**src/rtl/td4_program_loader.sv**
```systemverilog
// td4_program_loader: 16x8 program memory for the TD4 CPU core.
// Words are loaded nibble-serially from pins through an asynchronous strobe.
// In RUN the memory serves {opcode, immediate} = mem[pc] to the CPU.
module td4_program_loader #(
    parameter int ADDR_W      = 4,
    parameter int DATA_W      = 8,
    parameter int SYNC_STAGES = 2
) (
    input  logic                clk,
    input  logic                rst_n,
    input  logic                load_en,
    input  logic                strobe,
    input  logic [DATA_W/2-1:0] data_nib,
    input  logic [ADDR_W-1:0]   pc,
    output logic [DATA_W/2-1:0] opcode,
    output logic [DATA_W/2-1:0] immediate,
    output logic                cpu_run,
    output logic [ADDR_W-1:0]   load_addr,
    output logic                load_done
);

    localparam int DEPTH = 1 << ADDR_W;
    localparam int NIB_W = DATA_W / 2;

    typedef enum logic [1:0] {
        IDLE    = 2'd0,
        LOAD_HI = 2'd1,
        LOAD_LO = 2'd2,
        RUN     = 2'd3
    } state_t;

    state_t              state;
    logic [DATA_W-1:0]   mem [DEPTH];
    logic [NIB_W-1:0]    hold;
    logic [SYNC_STAGES-1:0] sync_q;
    logic                strobe_dly;
    logic                pulse;
    logic [DATA_W-1:0]   rd_word;

    // Synchronise the strobe pin and keep one delayed copy for edge detection
    always_ff @(posedge clk or negedge rst_n) begin
        if (!rst_n) begin
            sync_q     <= '0;
            strobe_dly <= 1'b0;
        end else begin
            sync_q     <= {sync_q[SYNC_STAGES-2:0], strobe};
            strobe_dly <= sync_q[SYNC_STAGES-1];
        end
    end

    // One-clock pulse per synchronised rising edge of strobe
    assign pulse = sync_q[SYNC_STAGES-1] & ~strobe_dly;

    // Load/run FSM with memory writes and registered status outputs
    always_ff @(posedge clk or negedge rst_n) begin
        if (!rst_n) begin
            state     <= IDLE;
            hold      <= '0;
            load_addr <= '0;
            load_done <= 1'b0;
            cpu_run   <= 1'b0;
            for (int unsigned i = 0; i < DEPTH; i++) begin
                mem[i] <= '0;
            end
        end else begin
            case (state)
                IDLE, RUN: begin
                    if (load_en) begin
                        state     <= LOAD_HI;
                        load_addr <= '0;
                        load_done <= 1'b0;
                        cpu_run   <= 1'b0;
                    end else begin
                        state   <= RUN;
                        cpu_run <= 1'b1;
                    end
                end
                LOAD_HI: begin
                    // leaving load mode takes priority over a coincident nibble
                    if (!load_en) begin
                        state   <= RUN;
                        cpu_run <= 1'b1;
                    end else if (pulse) begin
                        hold  <= data_nib;
                        state <= LOAD_LO;
                    end
                end
                LOAD_LO: begin
                    if (!load_en) begin
                        state   <= RUN;
                        cpu_run <= 1'b1;
                    end else if (pulse) begin
                        mem[load_addr] <= {hold, data_nib};
                        load_addr      <= load_addr + 1'b1;
                        if (load_addr == '1) begin
                            load_done <= 1'b1;
                        end
                        state <= LOAD_HI;
                    end
                end
                default: begin
                    state   <= IDLE;
                    cpu_run <= 1'b0;
                end
            endcase
        end
    end

    assign rd_word = mem[pc];

    // Zero-latency read path; cpu_run is the registered image of state==RUN
    always_comb begin
        opcode    = '0;
        immediate = '0;
        if (cpu_run) begin
            opcode    = rd_word[DATA_W-1:NIB_W];
            immediate = rd_word[NIB_W-1:0];
        end
    end

endmodule
```
**config.mk**
```make
export PLATFORM = ihp-sg13g2
export DESIGN_NAME = td4_program_loader
export DESIGN_NICKNAME = d
export VERILOG_FILES = /design/src/rtl/td4_program_loader.sv
export SDC_FILE = /design/constraint.sdc
export NUM_CORES = 1
export LEC_CHECK = 0
export BUFFER_PORTS_ARGS = -buffer_cell sg13g2_buf_2
export CORE_MARGIN = 17
export CORE_UTILIZATION = 60
export CTS_CLUSTER_DIAMETER = 150
export CTS_CLUSTER_SIZE = 7
export DETAILED_ROUTE_END_ITERATION = 12
export GPL_TIMING_DRIVEN = 1
export HOLD_SLACK_MARGIN = 0.15
export MAX_ROUTING_LAYER = Metal4
export PLACE_DENSITY = 0.82
export SLEW_MARGIN = 0
export SYNTH_ARGS = -nofsm -noshare
export SYNTH_HDL_FRONTEND = slang
export SYNTH_SLANG_ARGS = --single-unit
export TNS_END_PERCENT = 100
```
**constraint.sdc**
```tcl
create_clock -name clk -period 1.4 [get_ports clk]
set_clock_uncertainty 0.15 [all_clocks]
set_input_delay 0.14 -clock clk [delete_from_list [all_inputs] [get_ports clk]]
set_output_delay 0.14 -clock clk [all_outputs]
set_load 0.1 [all_outputs]
```
==> results of run 1 <==
placed cells by master, fill, tap and decap left out, types with 2 or more instances in the layout:
master           n
a21oi_2          4
and2_2           2
inv_1           19
nand4_1          3
dfrbpq_1       132
buf_16          25
buf_4           16
nand3b_1         3
buf_2           39
nor2_2           3
nand2b_2         2
nand2_1          6
mux4_1          28
nor3_2          11
dlygate4sd3_1   11
mux2_1         144
or4_1            2
buf_1           63
dfrbpq_2        11
nor2_1          17
a22oi_1          7
o21ai_1         10
a21oi_1          7
buf_8           52
nand3_1          7
nand2b_1         6
nand2_2          3
nor2b_1          5
layout make-up:
class	instances	area share, %
Clock inverter	15	0.528
Timing Repair Buffer	157	13.4
Clock buffer	49	9.72
Multi-Input combinational cell	275	30.7
Sequential cell	143	45.4
Inverter	5	0.211
logic make-up after synthesis:
| kind of cell | after synthesis |
|---|---|
| XOR/XNOR | 1 |
| buffers and inverters | 55 |
| multiplexers | 172 |
| flip-flops | 143 |
| AO/OA/AOI/OAI | 29 |
| AND/OR/NAND/NOR | 73 |
worst max-delay path: cells and delay by family (launching register included):
family,cells,cell delay (ns)
DFF,1,0.20
AOI/OAI and AO/OA,2,0.23
muxes,1,0.11
buffers and inverters,2,0.23
and+or+nand+nor,2,0.19
power by group:
part / internal (mW) / switching (mW)
Combinational: 0.273 / 0.314
Clock: 3.42 / 1.52
Sequential: 5.61 / 0.0396
Total: 9.30 / 1.88
flip-flops by register name (all words and copies together) (netlist names):
name,flops
mem,128
load_addr,4
cpu_run,1
sync_q,2
load_done,1
strobe_dly,1
hold,4
state,2
how the worst max path moves through the flow:
stage          cells after the start    start            to
2_1_floorplan                      5  cpu_run  immediate[0]
3_3_place_gp                       7  load_en       mem[15]
6_report                           7  mem[36]     opcode[0]
3_5_place_dp                       7  load_en       mem[15]
5_1_grt                            7  cpu_run     opcode[3]
4_1_cts                            7  cpu_run     opcode[3]
layer usage:
layer   share of wire (%)  up-vias  global-route usage (%)
Metal1                  -     2194                       -
Metal4                3.7        0                   0.464
Metal2                 55     2288                    27.3
Metal5                  0        -                       -
Metal3                 41      137                    15.4
timing repair:
action	CTS	global route
pin swaps	4	6
setup buffers	7	11
hold buffers	11	0
hold endpoints to repair	99	0
endpoints found under the setup margin	24	116
gates resized for setup	11	34
per-stage QoR:
stage | utilization (%) | std cells | TNS (ns) | total power [mW]
global placement | 67.1 | 552 | -0.363 | 6.21
finish | 77.9 | 644 | -1.60 | 11.2
floorplan | - | 473 | -2.05 | 6.02
global route | 77.9 | 644 | -4.75 | 11.4
CTS | 76.5 | 633 | -1.17 | 11.1
detailed placement | 67.1 | 552 | -0.363 | 6.23
==> metrics.txt, run 1 <==
outcome complete, but fails checks; failing checks max-fanout violations, negative setup slack; Worst EP arrival 1.32 ns; worst reg-to-reg setup slack -0.04 ns; CP Launch Type register; RSZ-0062 raised after global routing yes; max-cap violation count 0; Synth area leaders dfrbpq_1 57%, mux2_1 21%, mux4_1 8.8%, buf_4 1.5%, buf_1 1.5%; DP Worst Slack -0.0638 ns; die width 177 um; number of CTS-inserted buffers 49; Compound-Gate Fraction of Synth Area 2.29%; CP endpoint kind primary output; FILL cells 602; final hold vios 0; minimum clock period 1.61 ns; post-synthesis xor/xnor area fraction 0.119%; mux cell area share after synthesis 30.2%; Clock Sinks 143; top_reg_cell synth dfrbpq_1; Starting DRT DRC Count 305; final design area excluding fillers 15,500 um2; Peak VDD IR 0.00404 V; Worst Hold Depth 1; register bit total from synthesis 143; Final Net Count 643; root buffer cell buf_8; initial antenna violation count 0; Synth top area share 57.5%; vias in the first global route 4,887; Syn Inst Count 473; PD cells 722 nW/um2; Post-Syn Nets 485; global-route wire length before repair 36,100 um; ratio of cells with drive above 1 in the final layout 26.2%; Row Count 37; final setup margin -0.215 ns; Register Area 7030 um2; Syn. warnings 1; n_taps 0; main combinational cell family by area after synthesis multiplexers; Die H 177 um; crit path max fanout 2; worst r2r path cells 8; Crit-path slowest cell dfrbpq_1; Slew @ Worst Pin 0.224 ns; core area 19,900 um2; initial core utilization 61.3%; post-route ant nets 0; CTS clk-pin slew, worst paths 0.03 ns; Via-to-Cell Ratio 7.17; drt drc 0; DRT Metal2 WL 13,200 um; area grow syn2layout 27.0%; max-fanout violation count 1; Via Count 4,619; Crit path required time 1.11 ns; hpwl dp 15,900 um; CTS Buffer Depth 3; top cells by count, synth 144 x mux2_1, 143 x dfrbpq_1, 28 x mux4_1; worst hold slack 0.164 ns; most numerous cell in the Yosys netlist mux2_1; I/O Buffers 25; first drt pass iteration count 4; Metal3 routed WL 9950 um; Antenna diodes 0; # IOs 26; Placed Area 13,300 um2; FF-to-FF End mem[117]; worst skew pair latency 0.37 ns; Pleak 444 nW; Worst Hold Path EP mem[21]; Mapped Area 12,200 um2; Total Routed Length 24,000 um; global route overflow 0; Hold/Removal Path Class register to register; die area 31,200 um2; routed wl Metal4 900 um; simple-gate area share of the yosys netlist 5.50%; post-synth top area cell dfrbpq_1; maximum number of pins on one net before global-route repair 17; Period Utilization, post-route 115%; post-synth cell types 30; CTS tree built; register area share after synthesis 57.5%; Hold Crit Start mem[21]; Multi-input gate area 4750 um2; final RePlAce weighted congestion 0.558; critical-path cell list mux2_1, nor2_1, nor3_2, a21oi_1, o21ai_1, buf_2, buf_16; fmax 619 MHz; Slew HR 91.1%; final setup fails 43; routed len/inst 37.3 um; H-Tree Depth 5; worst r2r src strobe_dly; crit path kind register to primary output; Mean Syn Cell Area 25.8 um2; final slew viol count 0; CP max stage delay 0.20 ns; Total Routing Usage GR 14.5%
Note: power is estimated with default switching activity, not from simulation.
==> inputs of run 2 (changes only) <==
--- a/config.mk
+++ b/config.mk
@@ -15,6 +15,7 @@
 export HOLD_SLACK_MARGIN = 0.15
 export MAX_ROUTING_LAYER = Metal4
 export PLACE_DENSITY = 0.82
+export REMOVE_ABC_BUFFERS = 1
 export SLEW_MARGIN = 0
 export SYNTH_ARGS = -nofsm -noshare
 export SYNTH_HDL_FRONTEND = slang
==> run 2 against run 1 <==
Against the previous run: the run still ends with max-fanout violations, negative setup slack unresolved; combinational power is essentially flat; flip-flop and latch count is the same; die area is the same; setup slack gained 0.015 ns; highest routed layer unchanged.
==> metrics.txt, run 2 (synthesized netlist as in run 1, its figures left out) <==
Util after Layout 76.3% (-1.6 points); max-fanout violation count 1 (unchanged); CP top delay family buffers and inverters; worst reg-to-reg setup slack 0.07 ns (+0.11 ns); Antenna diodes 0 (unchanged); Worst EP arrival 1.31 ns (about the same); # IOs 26 (unchanged); final RePlAce weighted congestion 0.625 (+12%); Slew HR 89.3% (-1.8 points); Hold/Removal Path Class register to register; Row Count 37 (unchanged); core area 19,900 um2 (unchanged); CTS Buffer Depth 3 (unchanged); PD cells 735 nW/um2 (+1.7%); most common cell after layout, fill and taps aside mux2_1; Via-to-Cell Ratio 7.15 (-0.29%); fmax 625 MHz (+0.94%); hpwl dp 15,500 um (-2.4%); Largest register FFs 128 (unchanged); placed cells 547 (-0.91%); FILL cells 665 (+10%); ratio of cells with drive above 1 in the final layout 23.1% (-3.2 points); final hold vios 0 (unchanged); Period Utilization, post-route 114% (-1.1 points); Peak VDD IR 0.0102 V (+150%); max-cap violation count 0 (unchanged); Die H 177 um (unchanged); crit path buf inv count 3 (+1); failing checks max-fanout violations, negative setup slack; initial antenna violation count 0 (unchanged); CP Launch Type register; global-route wire length before repair 35,200 um (-2.3%); Finished Layout Cells 633 (-1.7%); Crit path required time 1.11 ns (about the same); worst r2r path cells 7 (-1); H-Tree Depth 5 (unchanged); Metal3 routed WL 9690 um (-2.7%); crit path max fanout 5 (+3); Pleak 450 nW (+1.3%); Clock Sinks 143 (unchanged); vias in the first global route 4,799 (-1.8%); CTS clk-pin slew, worst paths 0.03 ns (about the same); DRT Metal2 WL 12,400 um (-6.0%); worst skew pair latency 0.37 ns (about the same); first drt pass iteration count 4 (unchanged); n_taps 0 (unchanged); I/O Buffers 25 (unchanged); CTS tree built; maximum number of pins on one net before global-route repair 17 (unchanged); final slew viol count 0 (unchanged); routed len/inst 36.4 um (-2.5%); drt drc 0 (unchanged); outcome complete, but fails checks; global route overflow 0 (unchanged); most frequent cells in the layout 144 x mux2_1, 131 x dfrbpq_1, 71 x buf_1, 45 x buf_8, 35 x buf_2; Critical Path Stages 7 (unchanged); area grow syn2layout 24.4%; Biggest register mem; die area 31,200 um2 (unchanged); number of CTS-inserted buffers 49 (unchanged); final setup fails 8 (-81%); Slew @ Worst Pin 0.268 ns (+0.0448 ns); CP max stage delay 0.20 ns (about the same); critical-path cell list nand2_2, buf_1, nor3_2, a21oi_1, o21ai_1, buf_2, buf_16; Total Routed Length 23,000 um (-4.2%); worst setup path start cpu_run; Via Count 4,527 (-2.0%); final setup margin -0.200 ns (+0.0151 ns); crit path kind register to primary output; RSZ-0062 raised after global routing yes; Final Net Count 632 (-1.7%); die width 177 um (unchanged); Total Routing Usage GR 14.0% (-0.52 points); CP endpoint kind primary output; Crit-path slowest cell dfrbpq_2; minimum clock period 1.60 ns (-0.0151 ns); post-route ant nets 0 (unchanged); Critical Path Sink immediate[2]; FF-to-FF End mem[83]; Starting DRT DRC Count 210 (-31%); initial core utilization 61.3% (unchanged); worst r2r src strobe_dly; Register Area 7030 um2 (about the same); Multi-input gate area 4730 um2 (-0.50%); biggest regs mem: 128 flops, hold: 4 flops, load_addr: 4 flops; routed wl Metal4 960 um (+6.7%); root buffer cell buf_8
run 2: cell types whose count changed in the layout (fill, tap and decap cells not counted), sizes merged:
cell  change
buf      -11
run 2: power by group:
part	total [mW]	switching [mW]	internal [mW]
Clock	4.91	1.50	3.42
Sequential	5.64	0.0315	5.61
Combinational	0.584	0.327	0.257
run 2: cell type report:
cell class | instances | share of cell area, %
sequential | 143 | 46.4
multi-input combinational | 275 | 31.2
timing repair buffer | 146 | 11.8
clock buffer | 49 | 9.92
clock inverter | 15 | 0.539
inverter | 5 | 0.180
run 2: routing by layer:
layer | vias up | track usage (%) | share of wire [%]
Metal5 | - | - | 0
Metal4 | 0 | 0.638 | 4.2
Metal3 | 141 | 15.3 | 42
Metal2 | 2223 | 25.6 | 54
Metal1 | 2163 | - | -
run 2: metrics by stage:
stage	power [mW]	setup slack [ns]	TNS (ns)	hold slack, ns	cell area [um2]
finish	11.1	-0.200	-1.23	0.165	15200
global route	11.4	-0.289	-1.85	0.175	15200
CTS	11.1	-0.204	-1.31	0.168	15000
detailed placement	6.22	-0.121	-0.273	0.0342	13200
global placement	6.20	-0.0698	-0.146	0.0384	13200
floorplan	5.91	-0.565	-23.77	0.0222	11700
run 2: worst register-to-register path, delay by kind of cell (launching register included):
family / cells / stage delay, ns
buffers and inverters: 3 / 0.32
multiplexers: 1 / 0.14
flip-flops: 1 / 0.19
AND/OR/NAND/NOR: 3 / 0.41
run 2: timing repair:
action,in CTS,in global routing
setup endpoints to repair,8,78
endpoints found under the hold margin,108,0
gates resized for setup,19,18
hold buffers,11,0
setup buffers,3,8
pin swaps,9,13
run 2: how the worst min path moves through the flow:
stage / start / end / slack (ns) / depth (start not counted)
after floorplan: strobe / sync_q[0] / 0.02 / 0
after global placement: sync_q[0] / sync_q[1] / 0.04 / 0
after detailed placement: sync_q[0] / sync_q[1] / 0.03 / 0
after CTS: mem[79] / mem[79] / 0.17 / 1
after global routing: mem[58] / mem[58] / 0.17 / 1
final: mem[114] / mem[114] / 0.17 / 1
==> inputs of run 3 (changes only) <==
==> constraint.sdc (replaced) <==
create_clock -name clk -period 1.93 [get_ports clk]
set_clock_uncertainty 0.15 [all_clocks]
set_input_delay 0.193 -clock clk [delete_from_list [all_inputs] [get_ports clk]]
set_output_delay 0.193 -clock clk [all_outputs]
set_load 0.1 [all_outputs]
==> run 3 against run 2 <==
Against the previous run: sequential power fell by 27%; highest routed layer unchanged; via count down 8.2%; the run ends with max-fanout violations unresolved; first-iteration DRC count up 3.8%; flip-flop and latch count unchanged; critical path type unchanged; register-to-register slack improved by 0.38 ns; critical path depth decreased by 2; wire length fell by 9.7%; clock power down 28%.
==> metrics.txt, run 3 (synthesized netlist as in run 1, its figures left out) <==
CP Launch Type register; fmax 553 MHz; Slew HR 84.6% (-4.7 points); P_int 6.70 mW (-28%); most common cell after layout, fill and taps aside mux2_1; PD cells 560 nW/um2 (-24%); crit path max fanout 7 (+2); outcome complete, but fails checks; worst skew pair latency 0.37 ns (about the same); hpwl dp 14,900 um (-3.7%); drt drc 0 (unchanged); crit path kind register to primary output; global-route wire length before repair 32,400 um (-8.0%); initial core utilization 61.3% (unchanged); number of CTS-inserted buffers 49 (unchanged); post-route ant nets 0 (unchanged); Starting DRT DRC Count 218 (+3.8%); final hold vios 0 (unchanged); Placed Area 12,500 um2 (-5.2%); postcts setup bufs 0 (-3); Total Routing Usage GR 12.8% (-1.1 points); H-Tree Depth 5 (unchanged); Die H 177 um (unchanged); Sw Pwr 1.29 mW (-31%); Total Routed Length 20,800 um (-9.7%); Period Utilization, post-route 93.7%; root buffer cell buf_8; n_taps 0 (unchanged); routed len/inst 35.0 um (-3.8%); Metal3 routed WL 9450 um (-2.4%); failing checks max-fanout violations; global route overflow 0 (unchanged); clock network power share 44.2% (about the same); minimum clock period 1.81 ns; biggest regs mem: 128 flops, hold: 4 flops, load_addr: 4 flops; maximum number of pins on one net before global-route repair 17 (unchanged); Sequential Power Share 51.3% (+0.6 points); Largest register FFs 128 (unchanged); routed wl Metal4 396 um (-59%); RSZ-0062 raised after global routing no; Crit path required time 1.59 ns (+0.48 ns); CTS tree built; die area 31,200 um2 (unchanged); Worst EP arrival 1.47 ns (+0.16 ns); Biggest register mem; CTS Buffer Depth 3 (unchanged); Slew @ Worst Pin 0.387 ns (+0.118 ns); DRT Metal2 WL 10,900 um (-12%); Hold/Removal Path Class register to register; Clock Sinks 143 (unchanged); Final Net Count 593 (-6.2%); final design area excluding fillers 14,200 um2 (-6.0%); Via-to-Cell Ratio 7.00 (-2.1%); Util after Layout 71.7% (-4.6 points); CP endpoint kind primary output; Row Count 37 (unchanged); max-cap violation count 0 (unchanged); core area 19,900 um2 (unchanged); first drt pass iteration count 4 (unchanged); die width 177 um (unchanged); final setup fails 0 (-8); vias in the first global route 4,505 (-6.1%); Pleak 480 nW (+6.7%); most frequent cells in the layout 144 x mux2_1, 143 x dfrbpq_1, 56 x buf_1, 37 x buf_2, 34 x buf_8; initial antenna violation count 0 (unchanged); Peak VDD IR 0.00736 V (-28%); Antenna diodes 0 (unchanged); max-fanout violation count 1 (unchanged); final RePlAce weighted congestion 0.653 (+4.6%); Net Sw Frac 16.1% (-0.54 points); I/O Buffers 25 (unchanged); Sum Neg Setup Slack 0 ns (+1.23 ns); # IOs 26 (unchanged); Via Count 4,157 (-8.2%); ratio of cells with drive above 1 in the final layout 16.7% (-6.4 points); final slew viol count 0 (unchanged); combinational share of power 4.5% (-0.7 points); CTS clk-pin slew, worst paths 0.02 ns (about the same); area grow syn2layout 16.9%
## run 3: changes by cell type in the layout (fill, tap and decap cells not counted), sizes merged
| cell | before | now |
|---|---|---|
| dlygate4sd3 | 11 | 10 |
| buf | 184 | 146 |
## run 3: cell type report
| cell class | count | area, um2 |
|---|---|---|
| flip-flops and latches | 143 | 7010 |
| fillers | 733 | 5620 |
| multi-input cells | 275 | 4660 |
| clock buffers | 49 | 1500 |
| repair buffers | 107 | 973 |
| clock inverters | 15 | 81.6 |
| inverters | 5 | 27.2 |
## run 3: metal layers
layer / share of wire (%) / global-route usage [%] / up-vias
Metal3: 45 / 14.9 / 65
Metal1: - / - / 2090
Metal4: 1.9 / 0.116 / 0
Metal5: 0 / - / -
Metal2: 53 / 22.9 / 2002
## run 3: metrics by stage
step	worst slack (ns)	std cells	power [mW]	hold slack, ns
after global placement	0.218	520	4.46	0.0356
after floorplan	-0.0878	423	4.29	0.0336
after global routing	0.00444	594	8.17	0.171
after detailed placement	0.198	520	4.47	0.0381
final	0.121	594	7.98	0.148
after CTS	-0.00132	594	7.99	0.157
## run 3: critical path, stage by stage (launching register included)
cell      delay, ns
dfrbpq_1       0.27
nand2_2        0.15
nor3_1         0.23
a21oi_1        0.08
o21ai_1        0.16
buf_4          0.22
## run 3: final timing paths
check                      depth (start not counted)      endpoint          from  slack [ns]
max                                                5  immediate[2]       cpu_run        0.12
min                                                2     load_done     load_done        0.15
max reg2reg                                        5       mem[81]  load_addr[0]        0.45
min reg2reg                                        2     load_done     load_done        0.15
max in group asynchronous                          5       mem[19]         rst_n        0.71
min in group asynchronous                          3       mem[59]         rst_n        0.44
## run 3: what timing repair did
action                     in CTS  in global routing
hold buffers                   10                  0
hold endpoints to repair       87                  0
resized for setup               3                  2
setup endpoints to repair       4                  5
## run 3: power groups by stage
stage | Combinational, mW | Sequential [mW] | Clock, mW
after floorplan | 0.132 | 4.16 | 0
after CTS | 0.361 | 4.09 | 3.54
after detailed placement | 0.345 | 4.12 | 0
after global routing | 0.388 | 4.10 | 3.69
final | 0.362 | 4.09 | 3.53
after global placement | 0.336 | 4.12 | 0
